$ cat config.mk
export PLATFORM = asap7
export DESIGN_NAME = nibble_serial_adder_ctrl
export DESIGN_NICKNAME = d
export VERILOG_FILES = /design/src/rtl/adder_ctrl_pkg.sv /design/src/rtl/nibble_adder.sv /design/src/rtl/nibble_serial_adder_ctrl.sv
export SDC_FILE = /design/constraint.sdc
export NUM_CORES = 1
export LEC_CHECK = 0
export BUFFER_PORTS_ARGS = -buffer_cell BUFx2_ASAP7_75t_R
export CORE_MARGIN = 1
export CORE_UTILIZATION = 56
export CORNER = BC
export CTS_CLUSTER_DIAMETER = 5
export CTS_CLUSTER_SIZE = 10
export DETAILED_ROUTE_END_ITERATION = 8
export PLACE_DENSITY_LB_ADDON = 0.3
export SLEW_MARGIN = 20
export SYNTH_ARGS = -nofsm -noshare
export SYNTH_HDL_FRONTEND = slang
export SYNTH_SLANG_ARGS = --single-unit
$ cat constraint.sdc
# times in ps, capacitances in fF
create_clock -name clk -period 370 [get_ports clk]
set_input_delay 74 -clock clk [delete_from_list [all_inputs] [get_ports clk]]
set_output_delay 74 -clock clk [all_outputs]
set_load 5 [all_outputs]
$ cat src/rtl/adder_ctrl_pkg.sv
// Shared types and constants for the nibble-serial adder controller.
package adder_ctrl_pkg;

    localparam int unsigned NIBBLE = 4;

    typedef enum logic [1:0] {
        IDLE = 2'd0,
        RUN  = 2'd1,
        DONE = 2'd2
    } adder_state_t;

endpackage

$ cat src/rtl/nibble_adder.sv
// Combinational 4-bit ripple-carry slice shared by the serial adder controller.
module nibble_adder
    import adder_ctrl_pkg::*;
(
    input  logic [NIBBLE-1:0] a,
    input  logic [NIBBLE-1:0] b,
    input  logic              cin,
    output logic [NIBBLE-1:0] sum,
    output logic              cout
);

    always_comb begin
        logic [NIBBLE:0] c;
        c    = '0;
        sum  = '0;
        c[0] = cin;
        for (int i = 0; i < NIBBLE; i++) begin
            sum[i]   = a[i] ^ b[i] ^ c[i];
            c[i+1]   = (a[i] & b[i]) | (c[i] & (a[i] ^ b[i]));
        end
        cout = c[NIBBLE];
    end

endmodule

$ cat src/rtl/nibble_serial_adder_ctrl.sv
// Multi-cycle WIDTH-bit adder: one nibble per cycle through a shared 4-bit slice.
// Optional macro SUB_EN adds the sub port (a - b via a + ~b + 1).
module nibble_serial_adder_ctrl
    import adder_ctrl_pkg::*;
#(
    parameter int unsigned WIDTH = 16
) (
    input  logic             clk,
    input  logic             rst,
    input  logic             start,
    input  logic [WIDTH-1:0] a,
    input  logic [WIDTH-1:0] b,
    input  logic             cin,
`ifdef SUB_EN
    input  logic             sub,
`endif
    output logic             busy,
    output logic             done,
    output logic [WIDTH-1:0] sum,
    output logic             cout
);

    localparam int unsigned NSLICE = WIDTH / NIBBLE;
    localparam int unsigned CNTW   = (NSLICE > 1) ? $clog2(NSLICE) : 1;
    localparam int unsigned SHW    = CNTW + $clog2(NIBBLE);

    adder_state_t     state_q, state_d;
    logic [CNTW-1:0]  cnt_q, cnt_d;
    logic [WIDTH-1:0] a_q, a_d;
    logic [WIDTH-1:0] b_q, b_d;
    logic             carry_q, carry_d;
    logic [WIDTH-1:0] sum_q, sum_d;
    logic             cout_q, cout_d;
    logic             busy_q, busy_d;
    logic             done_q, done_d;

    logic              op_sub;
    logic [SHW-1:0]    sh;
    logic [NIBBLE-1:0] sl_a, sl_b, sl_s;
    logic              sl_c;

`ifdef SUB_EN
    assign op_sub = sub;
`else
    assign op_sub = 1'b0;
`endif

    // Bit offset of the nibble currently being processed.
    assign sh   = SHW'(cnt_q) << $clog2(NIBBLE);
    assign sl_a = NIBBLE'(a_q >> sh);
    assign sl_b = NIBBLE'(b_q >> sh);

    nibble_adder u_slice (
        .a    (sl_a),
        .b    (sl_b),
        .cin  (carry_q),
        .sum  (sl_s),
        .cout (sl_c)
    );

    always_comb begin
        state_d = state_q;
        cnt_d   = cnt_q;
        a_d     = a_q;
        b_d     = b_q;
        carry_d = carry_q;
        sum_d   = sum_q;
        cout_d  = cout_q;
        busy_d  = 1'b0;
        done_d  = 1'b0;

        unique case (state_q)
            IDLE: begin
                if (start) begin
                    a_d     = a;
                    b_d     = op_sub ? ~b : b;
                    carry_d = op_sub ? 1'b1 : cin;
                    sum_d   = '0;
                    cnt_d   = '0;
                    state_d = RUN;
                end
            end
            RUN: begin
                sum_d   = (sum_q & ~(WIDTH'({NIBBLE{1'b1}}) << sh)) | (WIDTH'(sl_s) << sh);
                carry_d = sl_c;
                if (cnt_q == CNTW'(NSLICE - 1)) begin
                    cout_d  = sl_c;
                    state_d = DONE;
                end else begin
                    cnt_d = cnt_q + CNTW'(1);
                end
            end
            DONE: begin
                state_d = IDLE;
            end
            default: begin
                state_d = IDLE;
            end
        endcase

        // Flags registered alongside the state they describe.
        busy_d = (state_d != IDLE);
        done_d = (state_d == DONE);
    end

    always_ff @(posedge clk) begin
        if (rst) begin
            state_q <= IDLE;
            cnt_q   <= '0;
            a_q     <= '0;
            b_q     <= '0;
            carry_q <= 1'b0;
            sum_q   <= '0;
            cout_q  <= 1'b0;
            busy_q  <= 1'b0;
            done_q  <= 1'b0;
        end else begin
            state_q <= state_d;
            cnt_q   <= cnt_d;
            a_q     <= a_d;
            b_q     <= b_d;
            carry_q <= carry_d;
            sum_q   <= sum_d;
            cout_q  <= cout_d;
            busy_q  <= busy_d;
            done_q  <= done_d;
        end
    end

    assign busy = busy_q;
    assign done = done_q;
    assign sum  = sum_q;
    assign cout = cout_q;

endmodule

# Yosys cells after proc, flatten, opt, wreduce, memory -nomap -nowiden
# Index checks and enable logic that the tools add are counted.
# word_totals
out_inout_bits	19
latch_bits	0
ram_bits	0
memories	0
romBits	0
register_bits	56
wordCells	59
# classes
multipliers	0
div_mod_pow	0
n_mux	10
n_lt_le_gt_ge	0
n_shift	4
add_sub_neg	1
n_bitwise	23
n_eq_ne	5
reduce_logical	7
# op_table
op	n
16-bit one-hot mux with 2 select lines	1
16-bit by 4-bit >> shifter with 4-bit output	2
16-bit bitwise AND	1
16-bit two-way mux	1
16-bit NOT	1
16-bit OR	1
4-bit by 4-bit left shift with 16-bit output	1
4-bit by 4-bit left shift with 16-bit output (first input constant)	1
1-bit bitwise AND	8
2-bit two-way mux	4
2-bit one-hot mux with 2 select lines	2
1-bit XOR	8
2-bit AND reduction	3
2-bit == test (second input constant)	2
2-bit != test (second input constant)	2
1-bit OR	4
2-bit nonzero test	2
3-bit AND reduction	1
2-bit by 1-bit adder with 2-bit output (second input constant)	1
2-bit by 1-bit == test with 1-bit output (second input constant)	1
2-bit zero test	1
1-bit one-hot mux with 2 select lines	1
1-bit two-way mux	1

# Logic depth before layout (Yosys ltp)
# Gate-level depths: netlist (run 1).
# depth
depth_word	12
depth_mapped	12
mapped_depth_nobuf	11

# Modules after synthesis
# A second synthesis (run 1) with hierarchy kept.
# hier_totals
cells_unflattened	291
area_unflattened_um2	38.797
# modules_own_cells
module	area_each_um2	instances	cells_per_inst
nibble_serial_adder_ctrl	37.398	1	279
nibble_adder	1.400	1	12

# Worst setup path before layout (run 1)
# No wires, ideal clock.
# synth_timing
path_type	reg2reg
start	register cnt_q[1]
end	register sum_q[3] (netlist: sum[3])
t_arrival_ps	289.4
path_stages_with_launch	13
t_required_ps	357.0
setup_time_ps	13.0
path_buffers	2
path_slack_ps	67.6
cell_sequence	DFFHQNx1 BUFx3 BUFx2 OA211x2 INVx1 OA21x2 FAx1 FAx1 INVx1 FAx1 FAx1 NOR2x1 AOI221x1
# synth_via
elab_chain_len	12
# synth_lines
element	line	text
start, declared	nibble_serial_adder_ctrl.sv:28	logic [CNTW-1:0] cnt_q, cnt_d;
start signal, assigned	nibble_serial_adder_ctrl.sv:119	cnt_q <= cnt_d;
16-bit by 4-bit >> shifter with 4-bit output, on equally long branches	nibble_serial_adder_ctrl.sv:50, nibble_serial_adder_ctrl.sv:51	
1-bit XOR	nibble_adder.sv:19	c[i+1] = (a[i] & b[i]) | (c[i] & (a[i] ^ b[i]));
1-bit bitwise AND	nibble_adder.sv:19	
1-bit OR	nibble_adder.sv:19	
1-bit bitwise AND	nibble_adder.sv:19	
1-bit OR	nibble_adder.sv:19	
1-bit bitwise AND	nibble_adder.sv:19	
1-bit OR	nibble_adder.sv:19	
1-bit XOR	nibble_adder.sv:18	sum[i] = a[i] ^ b[i] ^ c[i];
4-bit by 4-bit left shift with 16-bit output	nibble_serial_adder_ctrl.sv:84	sum_d = (sum_q & ~(WIDTH'({NIBBLE{1'b1}}) << sh)) | (WIDTH'(sl_s) << sh);
16-bit OR (*)	nibble_serial_adder_ctrl.sv:84	
16-bit one-hot mux with 2 select lines (*)	nibble_serial_adder_ctrl.sv:72	unique case (state_q)
end signal, assigned	nibble_serial_adder_ctrl.sv:123	sum_q <= sum_d;
end, declared	nibble_serial_adder_ctrl.sv:32	logic [WIDTH-1:0] sum_q, sum_d;
# Every way passes the cells marked *; elsewhere a longest branch is shown, timed or not.
# A chain may end at the register's enable or synchronous reset.

# Final worst setup path (run 1)
# Same ends and word-level chain as after synthesis.

==> impl_metrics.env, run 1 <==
export IMPL_syn_to_final_growth_pct=14.1
export IMPL_drc=0
export IMPL_rsz0062_at_grt="false"
export IMPL_slowest_delay_ps=75
export IMPL_ys_ff_latch=55
export IMPL_status="finished clean"
export IMPL_yosysWarnings=1
export IMPL_fin_crit_sh=0.866
export IMPL_pwr_share_seq=0.538
export IMPL_holdBufCountCts=0
export IMPL_path_delay_family="adder cells"
export IMPL_grt_pass1_vias=2412
export IMPL_via_per_inst=6.51
export IMPL_async_flop_share=0
export IMPL_clockPowerShare=0.236
export IMPL_grt_usage=0.0807
export IMPL_cts_made_buffers=5
export IMPL_cp_num_buf_inv=2
export IMPL_vias=2479
export IMPL_grt_max_degree=60
export IMPL_yosys_top_cells_area="DFFHQNx1 43%, OA211x2 13%, NAND2x1 8.7%"
export IMPL_cts_tree="done"
export IMPL_ys_flop_type="DFFHQNx1"
export IMPL_combinationalPowerShare=0.225
export IMPL_synth_commonest_cells="55 x DFFHQNx1, 41 x OA211x2, 37 x NAND2x1"
export IMPL_post_cts_setup_buffer_count=0
export IMPL_irDropWorstVdd_mv=2.56
export IMPL_hold_viol=0
export IMPL_gr_total_overflow=0
export IMPL_ctsResizeCount=0
export IMPL_whs_path_depth=1
export IMPL_drv_cap=0
export IMPL_wl_microns=628
export IMPL_start_util=0.590
export IMPL_fin_skew_ps=4.21
export IMPL_drive_gt1_frac=0.455
export IMPL_finalSetupViolCount=0
export IMPL_drt_iter0_drc=57
export IMPL_sw_frac_of_total=0.284
export IMPL_grt_first_pass_wirelength_mm=1.08
export IMPL_r2r_cells=10
export IMPL_cp_depth=10
export IMPL_ant_nets=0
export IMPL_ys_seq_area_frac=0.429
export IMPL_leakagePower_nw=25.9
export IMPL_pin_count=55
export IMPL_cts_buffer_depth=2
export IMPL_avgSynthCellArea_sq_um=0.137
export IMPL_path_cells="INVx1, AO21x1, OA21x2, FAx1, FAx1, INVx1, FAx1, FAx1, NOR2x1, AOI221x1"
export IMPL_final_nets=362
export IMPL_clk_pin_slew_ps=34
export IMPL_cp_required_ps=401
export IMPL_antenna_cells=0
export IMPL_critical_path_max_fanout=16
export IMPL_die_x_microns=10.2
export IMPL_p_sw_w=0.000134
export IMPL_cp_slowest_cell="DFFHQNx1"
export IMPL_slew_viol_final=0
export IMPL_timing_setup_tns_ps=0
export IMPL_die_area_sq_um=103
export IMPL_yosys_area_top_type_share=0.429
export IMPL_syn_nets=313
export IMPL_max_freq_ghz=3.12
export IMPL_dp_hpwl_microns=476
export IMPL_crit_type="register to register"
export IMPL_arrival_ps=351
export IMPL_netlist_instances=273
export IMPL_clk_latency_ps=43
export IMPL_synth_most_common_cell="DFFHQNx1"
export IMPL_cp_end_kind="register"
export IMPL_p_int_w=0.000339
export IMPL_gp_congestion=0.530
export IMPL_worstMarginPinSlew_ps=145
export IMPL_cts_sinks=55
export IMPL_wl_per_cell_microns=1.65
export IMPL_slew_headroom=0.548
export IMPL_ys_types=25
export IMPL_drtPass1Iterations=4
export IMPL_startpoint_type="register"
export IMPL_cts_root_buffer="BUFx2"
export IMPL_finalPower_w=0.000474
export IMPL_fin_crit_ps=321
export IMPL_port_buffers=54
export IMPL_syn_area_sq_um=37.4
export IMPL_rows=29
export IMPL_cpMostUsedCell="FAx1"
export IMPL_yosysTopAreaCell="DFFHQNx1"
export IMPL_die_y_microns=10.2
export IMPL_core_area_sq_um=63.4
export IMPL_htreeDepth=2
export IMPL_power_density_nw_per_um2=11100
export IMPL_min_path_type="register to register"
==> layout by cell type (no fill, tap or decap) <==
master and count:
BUFx2 61, DFFHQNx1 55, OA211x2 41, NAND2x1 37, INVx1 35, OR2x2 13, AND2x2 12, AOI221x1 11
AO21x1 9, OA21x2 8, NOR2x1 6, AND3x1 6, AO32x1 6, BUFx3 6, OAI21x1 5, FAx1 4
INVx8 1, NAND3x2 1, OR4x1 1, AND2x4 1, INVx2 1, AO33x2 1, AOI21x1 1, BUFx12 1
==> path summary, 6_finish.rpt <==
| check | slack [ps] | endpoint | startpoint |
|---|---|---|---|
| worst max-delay path | 49 | sum[3] | cnt_q[1] |
| worst min-delay path | 41 | sum[5] | sum[5] |
| worst max register to register | 49 | sum[3] | cnt_q[1] |
| worst min register to register | 41 | sum[5] | sum[5] |
==> routing by layer <==
layer / wire length (microns) / share of wire / GRT usage
M3: 287 / 0.46 / 0.148
M4: 57 / 0.091 / 0.0322
M2: 256 / 0.41 / 0.188
M7: 0 / 0 / 0
M6: 0 / 0 / 0
M5: 27 / 0.043 / 0.0294
==> area by class of cell <==
cell class              count  area (sq um)
inverters                  37          1.74
well taps                  58          1.69
clock buffers               8         0.744
fillers                   351          20.7
repair buffers             60          4.46
multi-input cells         163          18.0
flip-flops and latches     55          16.0
==> kinds of logic (layout without fill, tap and decap cells) <==
logic type                 after synthesis  count (layout)  share of synthesized area
DFF                                     55              55                      0.429
and+or+nand+nor                         77              77                      0.188
adders and majority gates                4               4                     0.0218
buffers and inverters                   55             105                     0.0897
AOI/OAI and AO/OA                       82              82                      0.272
==> through the flow <==
stage / worst slack (ps) / instance area, sq um / hold slack, ps / cells / utilization
2_1_floorplan: 67.6 / 37.4 / 37.8 / 273 / -
3_3_place_gp: 56.4 / 41.9 / 39.1 / 373 / 0.661
3_5_place_dp: 50.2 / 41.9 / 39.4 / 373 / 0.661
4_1_cts: 50.1 / 42.7 / 41.8 / 381 / 0.673
5_1_grt: 34.5 / 42.7 / 42.6 / 381 / 0.673
6_report: 49.5 / 42.7 / 41.3 / 381 / 0.673
==> sequential cells by signal (all words and copies together), names as in the netlist <==
register and count:
a_q 16, b_q 16, busy 1, carry_q 1, cnt_q 2, cout 1
state_q 2, sum 16
==> power by group through the flow <==
stage	clock network, W	registers, W	logic (W)
after floorplan	0	0.000261	0.0000898
after global placement	0	0.000263	0.000106
after detailed placement	0	0.000263	0.000106
after CTS	0.000113	0.000255	0.000107
after global routing	0.000119	0.000256	0.000112
final	0.000112	0.000255	0.000107
(Power assumes the default switching activity.)
==> run 2: changes to the inputs <==
CORE_MARGIN = 2.5   (was 1)
==> run 2 against run 1 <==
Net effect: total power down 0.27%; non-clock buffer count fell by 3; final area decreased by 0.34%; clock power is essentially flat; critical endpoint unchanged.
==> impl_metrics.env, run 2 (synthesis gave the netlist of run 1 again) <==
export IMPL_die_x_microns=13.2
export IMPL_slew_viol_final=0
export IMPL_holdBufCountCts=0
export IMPL_cp_required_ps=401
export IMPL_crit_type="register to register"
export IMPL_grt_pass1_vias=2314
export IMPL_leakagePower_nw=25.7
export IMPL_min_path_type="register to register"
export IMPL_gr_total_overflow=0
export IMPL_status="finished clean"
export IMPL_startpoint_type="register"
export IMPL_hold_viol=0
export IMPL_clk_pin_slew_ps=36
export IMPL_fin_crit_ps=318
export IMPL_wl_per_cell_microns=1.88
export IMPL_register_area_sq_um=16.0
export IMPL_dp_hpwl_microns=569
export IMPL_multiInputGateArea_sq_um=18.0
export IMPL_core_area_sq_um=63.4
export IMPL_drc=0
export IMPL_irDropWorstVdd_mv=2.93
export IMPL_cpMostUsedCell="FAx1"
export IMPL_start_util=0.590
export IMPL_drive_gt1_frac=0.450
export IMPL_post_cts_setup_buffer_count=0
export IMPL_ant_nets=0
export IMPL_gp_congestion=0.543
export IMPL_finalSetupViolCount=0
export IMPL_pin_count=55
export IMPL_rsz0062_at_grt="false"
export IMPL_grt_usage=0.0483
export IMPL_cts_made_buffers=5
export IMPL_wl_microns=711
export IMPL_slew_headroom=0.689
export IMPL_rows=29
export IMPL_cts_root_buffer="BUFx2"
export IMPL_drt_iter0_drc=146
export IMPL_stdcell_count=378
export IMPL_critical_path_max_fanout=24
export IMPL_ctsResizeCount=0
export IMPL_rrSetupSlack_ps=52
export IMPL_grt_max_degree=38
export IMPL_final_common_cell="BUFx2"
export IMPL_cp_num_buf_inv=3
export IMPL_cp_end_kind="register"
export IMPL_clk_latency_ps=43
export IMPL_timing_setup_tns_ps=0
export IMPL_fin_crit_sh=0.859
export IMPL_die_y_microns=13.2
export IMPL_path_delay_family="adder cells"
export IMPL_grt_first_pass_wirelength_mm=1.13
export IMPL_cts_sinks=55
export IMPL_cts_tree="done"
export IMPL_die_area_sq_um=174
export IMPL_fin_util=0.671
export IMPL_path_cells="BUFx6f, NAND2x1, OA211x2, INVx1, OA21x2, FAx1, FAx1, INVx1, FAx1, FAx1, NOR2x1, AOI221x1"
export IMPL_vias=2505
export IMPL_arrival_ps=348
export IMPL_max_freq_ghz=3.15
export IMPL_port_buffers=54
export IMPL_antenna_cells=0
export IMPL_cts_buffer_depth=2
export IMPL_syn_to_final_growth_pct=13.7
export IMPL_fin_skew_ps=5.29
export IMPL_final_nets=359
export IMPL_drtPass1Iterations=3
export IMPL_n_fill_cell=358
export IMPL_slowest_delay_ps=59
export IMPL_htreeDepth=2
export IMPL_via_per_inst=6.63
export IMPL_place_inst=370
export IMPL_drv_cap=0
export IMPL_power_density_nw_per_um2=11100
export IMPL_mostFrequentLayoutCells="61 x BUFx2, 55 x DFFHQNx1, 41 x OA211x2"
export IMPL_cp_slowest_cell="DFFHQNx1"
export IMPL_worstMarginPinSlew_ps=99.5
run 2: changes by cell type in the layout (fill, tap and decap cells not counted), sizes merged:
cell / delta
BUF: -3
run 2: path summary, 6_finish.rpt:
kind / start / cells past startpoint / endpoint
worst max register to register: cnt_q[1] / 12 / sum[3]
worst min register to register: sum[6] / 1 / sum[6]
worst min-delay path: sum[6] / 1 / sum[6]
worst max-delay path: cnt_q[1] / 12 / sum[3]
run 2: routing by layer:
metal  routed length (microns)  GRT usage  vias to the layer above
M4                          85     0.0317                       25
M5                          23     0.0128                        0
M7                           0          0                        -
M3                         320     0.0881                      121
M2                         281      0.103                     1344
M1                           -          -                     1015
M6                           0          0                        0
run 2: per-stage QoR:
stage	area, sq um	hold slack, ps	setup WS (ps)	power (W)
after floorplan	37.4	37.8	67.6	0.000351
final	42.5	41.5	52.1	0.000472
after global placement	41.8	39.1	56.5	0.000368
after detailed placement	41.8	39.8	53.7	0.000369
after global routing	42.5	42.2	41.3	0.000484
after CTS	42.5	41.8	54.6	0.000472
run 2: cell type report:
type,instances,area share
clock buffers,8,0.0175
inverters,37,0.0408
multi-input cells,163,0.423
flip-flops and latches,55,0.377
well taps,58,0.0398
repair buffers,57,0.101
run 2: worst reg2reg max path, delay by kind of cell, from the launching register on:
family | cells | stage delay [ps]
compound gates | 3 | 57
fa+ha+maj | 4 | 108
buf+inv | 3 | 47
flops | 1 | 59
simple gates | 2 | 35
run 2: power breakdown:
group / leakage [nW] / total, W / switching, W / internal (W)
registers: 8.91 / 0.000255 / 0.0000125 / 0.000243
logic: 16.3 / 0.000106 / 0.0000541 / 0.0000515
clock network: 0.533 / 0.000111 / 0.0000677 / 0.0000438
total: 25.7 / 0.000472 / 0.000134 / 0.000338
==> run 3: changes to the inputs <==
CORE_MARGIN = 1   (was 2.5)
MAX_ROUTING_LAYER = M5   (was not set)
==> run 3 against run 2 <==
Net effect: clock power shrank 7%; via count grew 0.20%; total power shrank 1.6%; critical path type unchanged; register-to-register slack lost 6 ps; hold slack lost 0.31 ps; fmax shrank 1.9%; count of clock-buffer cells in the layout is the same; global-route usage grew 5.5 points; sequential cell count is the same; combinational power is essentially flat; clock skew shrank 1.1 ps; first-iteration DRC count shrank 69%.
==> impl_metrics.env, run 3 (synthesis gave the netlist of run 1 again) <==
export IMPL_die_y_microns=10.2
export IMPL_dp_hpwl_microns=474
export IMPL_final_nets=362
export IMPL_max_freq_ghz=3.09
export IMPL_drc=0
export IMPL_critical_path_max_fanout=16
export IMPL_status="finished clean"
export IMPL_die_x_microns=10.2
export IMPL_place_area_sq_um=41.9
export IMPL_register_area_sq_um=16.0
export IMPL_grt_usage=0.104
export IMPL_startpoint_type="register"
export IMPL_finalSetupViolCount=0
export IMPL_drv_cap=0
export IMPL_cts_buffer_depth=2
export IMPL_via_per_inst=6.59
export IMPL_htreeDepth=2
export IMPL_rows=29
export IMPL_wl_microns=618
export IMPL_slowest_delay_ps=76
export IMPL_hold_viol=0
export IMPL_leakagePower_nw=25.8
export IMPL_fin_area_sq_um=42.6
export IMPL_port_buffers=54
export IMPL_fin_crit_sh=0.876
export IMPL_cts_root_buffer="BUFx2"
export IMPL_grt_pass1_vias=2397
export IMPL_slew_viol_final=0
export IMPL_gp_congestion=0.586
export IMPL_slew_headroom=0.552
export IMPL_pin_count=55
export IMPL_crit_type="register to register"
export IMPL_gr_total_overflow=0
export IMPL_grt_first_pass_wirelength_mm=1.08
export IMPL_timing_setup_tns_ps=0
export IMPL_rsz0062_at_grt="false"
export IMPL_clk_pin_slew_ps=34
export IMPL_fin_crit_ps=324
export IMPL_syn_to_final_growth_pct=13.9
export IMPL_cp_end_kind="register"
export IMPL_ctsResizeCount=0
export IMPL_vias=2510
export IMPL_path_cells="INVx1, AO21x1, OA21x2, FAx1, FAx1, INVx1, FAx1, FAx1, NOR2x1, AOI221x1"
export IMPL_ant_nets=0
export IMPL_start_util=0.590
export IMPL_cp_slowest_cell="DFFHQNx1"
export IMPL_fin_skew_ps=4.15
export IMPL_antenna_cells=0
export IMPL_grt_max_degree=60
export IMPL_irDropWorstVdd_mv=2.65
export IMPL_worstMarginPinSlew_ps=143
export IMPL_cpMostUsedCell="FAx1"
export IMPL_drt_iter0_drc=45
export IMPL_die_area_sq_um=103
export IMPL_min_path_type="register to register"
export IMPL_cp_required_ps=401
export IMPL_cts_tree="done"
export IMPL_power_density_nw_per_um2=10900
export IMPL_multiInputGateArea_sq_um=18.0
export IMPL_drtPass1Iterations=4
export IMPL_cts_sinks=55
export IMPL_finalPower_w=0.000465
export IMPL_cts_made_buffers=5
export IMPL_clk_latency_ps=42
export IMPL_final_common_cell="BUFx2"
export IMPL_wl_per_cell_microns=1.62
export IMPL_mostFrequentLayoutCells="60 x BUFx2, 55 x DFFHQNx1, 41 x OA211x2"
export IMPL_arrival_ps=355
export IMPL_drive_gt1_frac=0.455
export IMPL_holdBufCountCts=0
export IMPL_post_cts_setup_buffer_count=0
export IMPL_n_fill_cell=352
export IMPL_core_area_sq_um=63.4
## run 3: cell types whose count changed in the layout (fill, tap and decap cells not counted), sizes merged
cell  before  now
BUF       65   68
## run 3: path summary, 6_finish.rpt
kind	from	slack, ps	cells after the start	end
setup reg to reg	cnt_q[1]	46	10	sum[7]
hold / removal	sum[5]	41	1	sum[5]
setup / recovery	cnt_q[1]	46	10	sum[7]
hold reg to reg	sum[5]	41	1	sum[5]
## run 3: critical path: cells and delay by family (launching register included)
| family | cells | cell delay (ps) |
|---|---|---|
| adders and majority gates | 4 | 107 |
| DFF | 1 | 76 |
| AOI/OAI and AO/OA | 3 | 56 |
| buffers and inverters | 2 | 48 |
| and+or+nand+nor | 1 | 24 |
## run 3: final cells by class
type	count	share of cell area
multi-input combinational	163	0.423
clock buffer	8	0.0157
timing repair buffer	60	0.105
tap	58	0.0397
inverter	37	0.0407
sequential	55	0.376
## run 3: report_power, final
group / switching (W) / internal, W
clock: 0.0000680 / 0.0000349
combinational: 0.0000540 / 0.0000528
sequential: 0.0000122 / 0.000243
## run 3: per-stage QoR
stage | hold WS [ps] | util | worst slack (ps) | cells
floorplan | 37.8 | - | 67.6 | 273
global placement | 39.1 | 0.661 | 56.9 | 373
detailed placement | 39.4 | 0.661 | 47.0 | 373
CTS | 41.5 | 0.672 | 45.3 | 381
global route | 42.1 | 0.672 | 34.9 | 381
finish | 41.1 | 0.672 | 46.0 | 381
## run 3: metal layers
| layer | global-route usage | up-vias | wire [microns] |
|---|---|---|---|
| M6 | - | 0 | 0 |
| M7 | - | - | 0 |
| M1 | - | 1021 | - |
| M5 | 0.0206 | 0 | 25 |
| M3 | 0.148 | 132 | 284 |
| M2 | 0.192 | 1329 | 258 |
| M4 | 0.0282 | 28 | 51 |
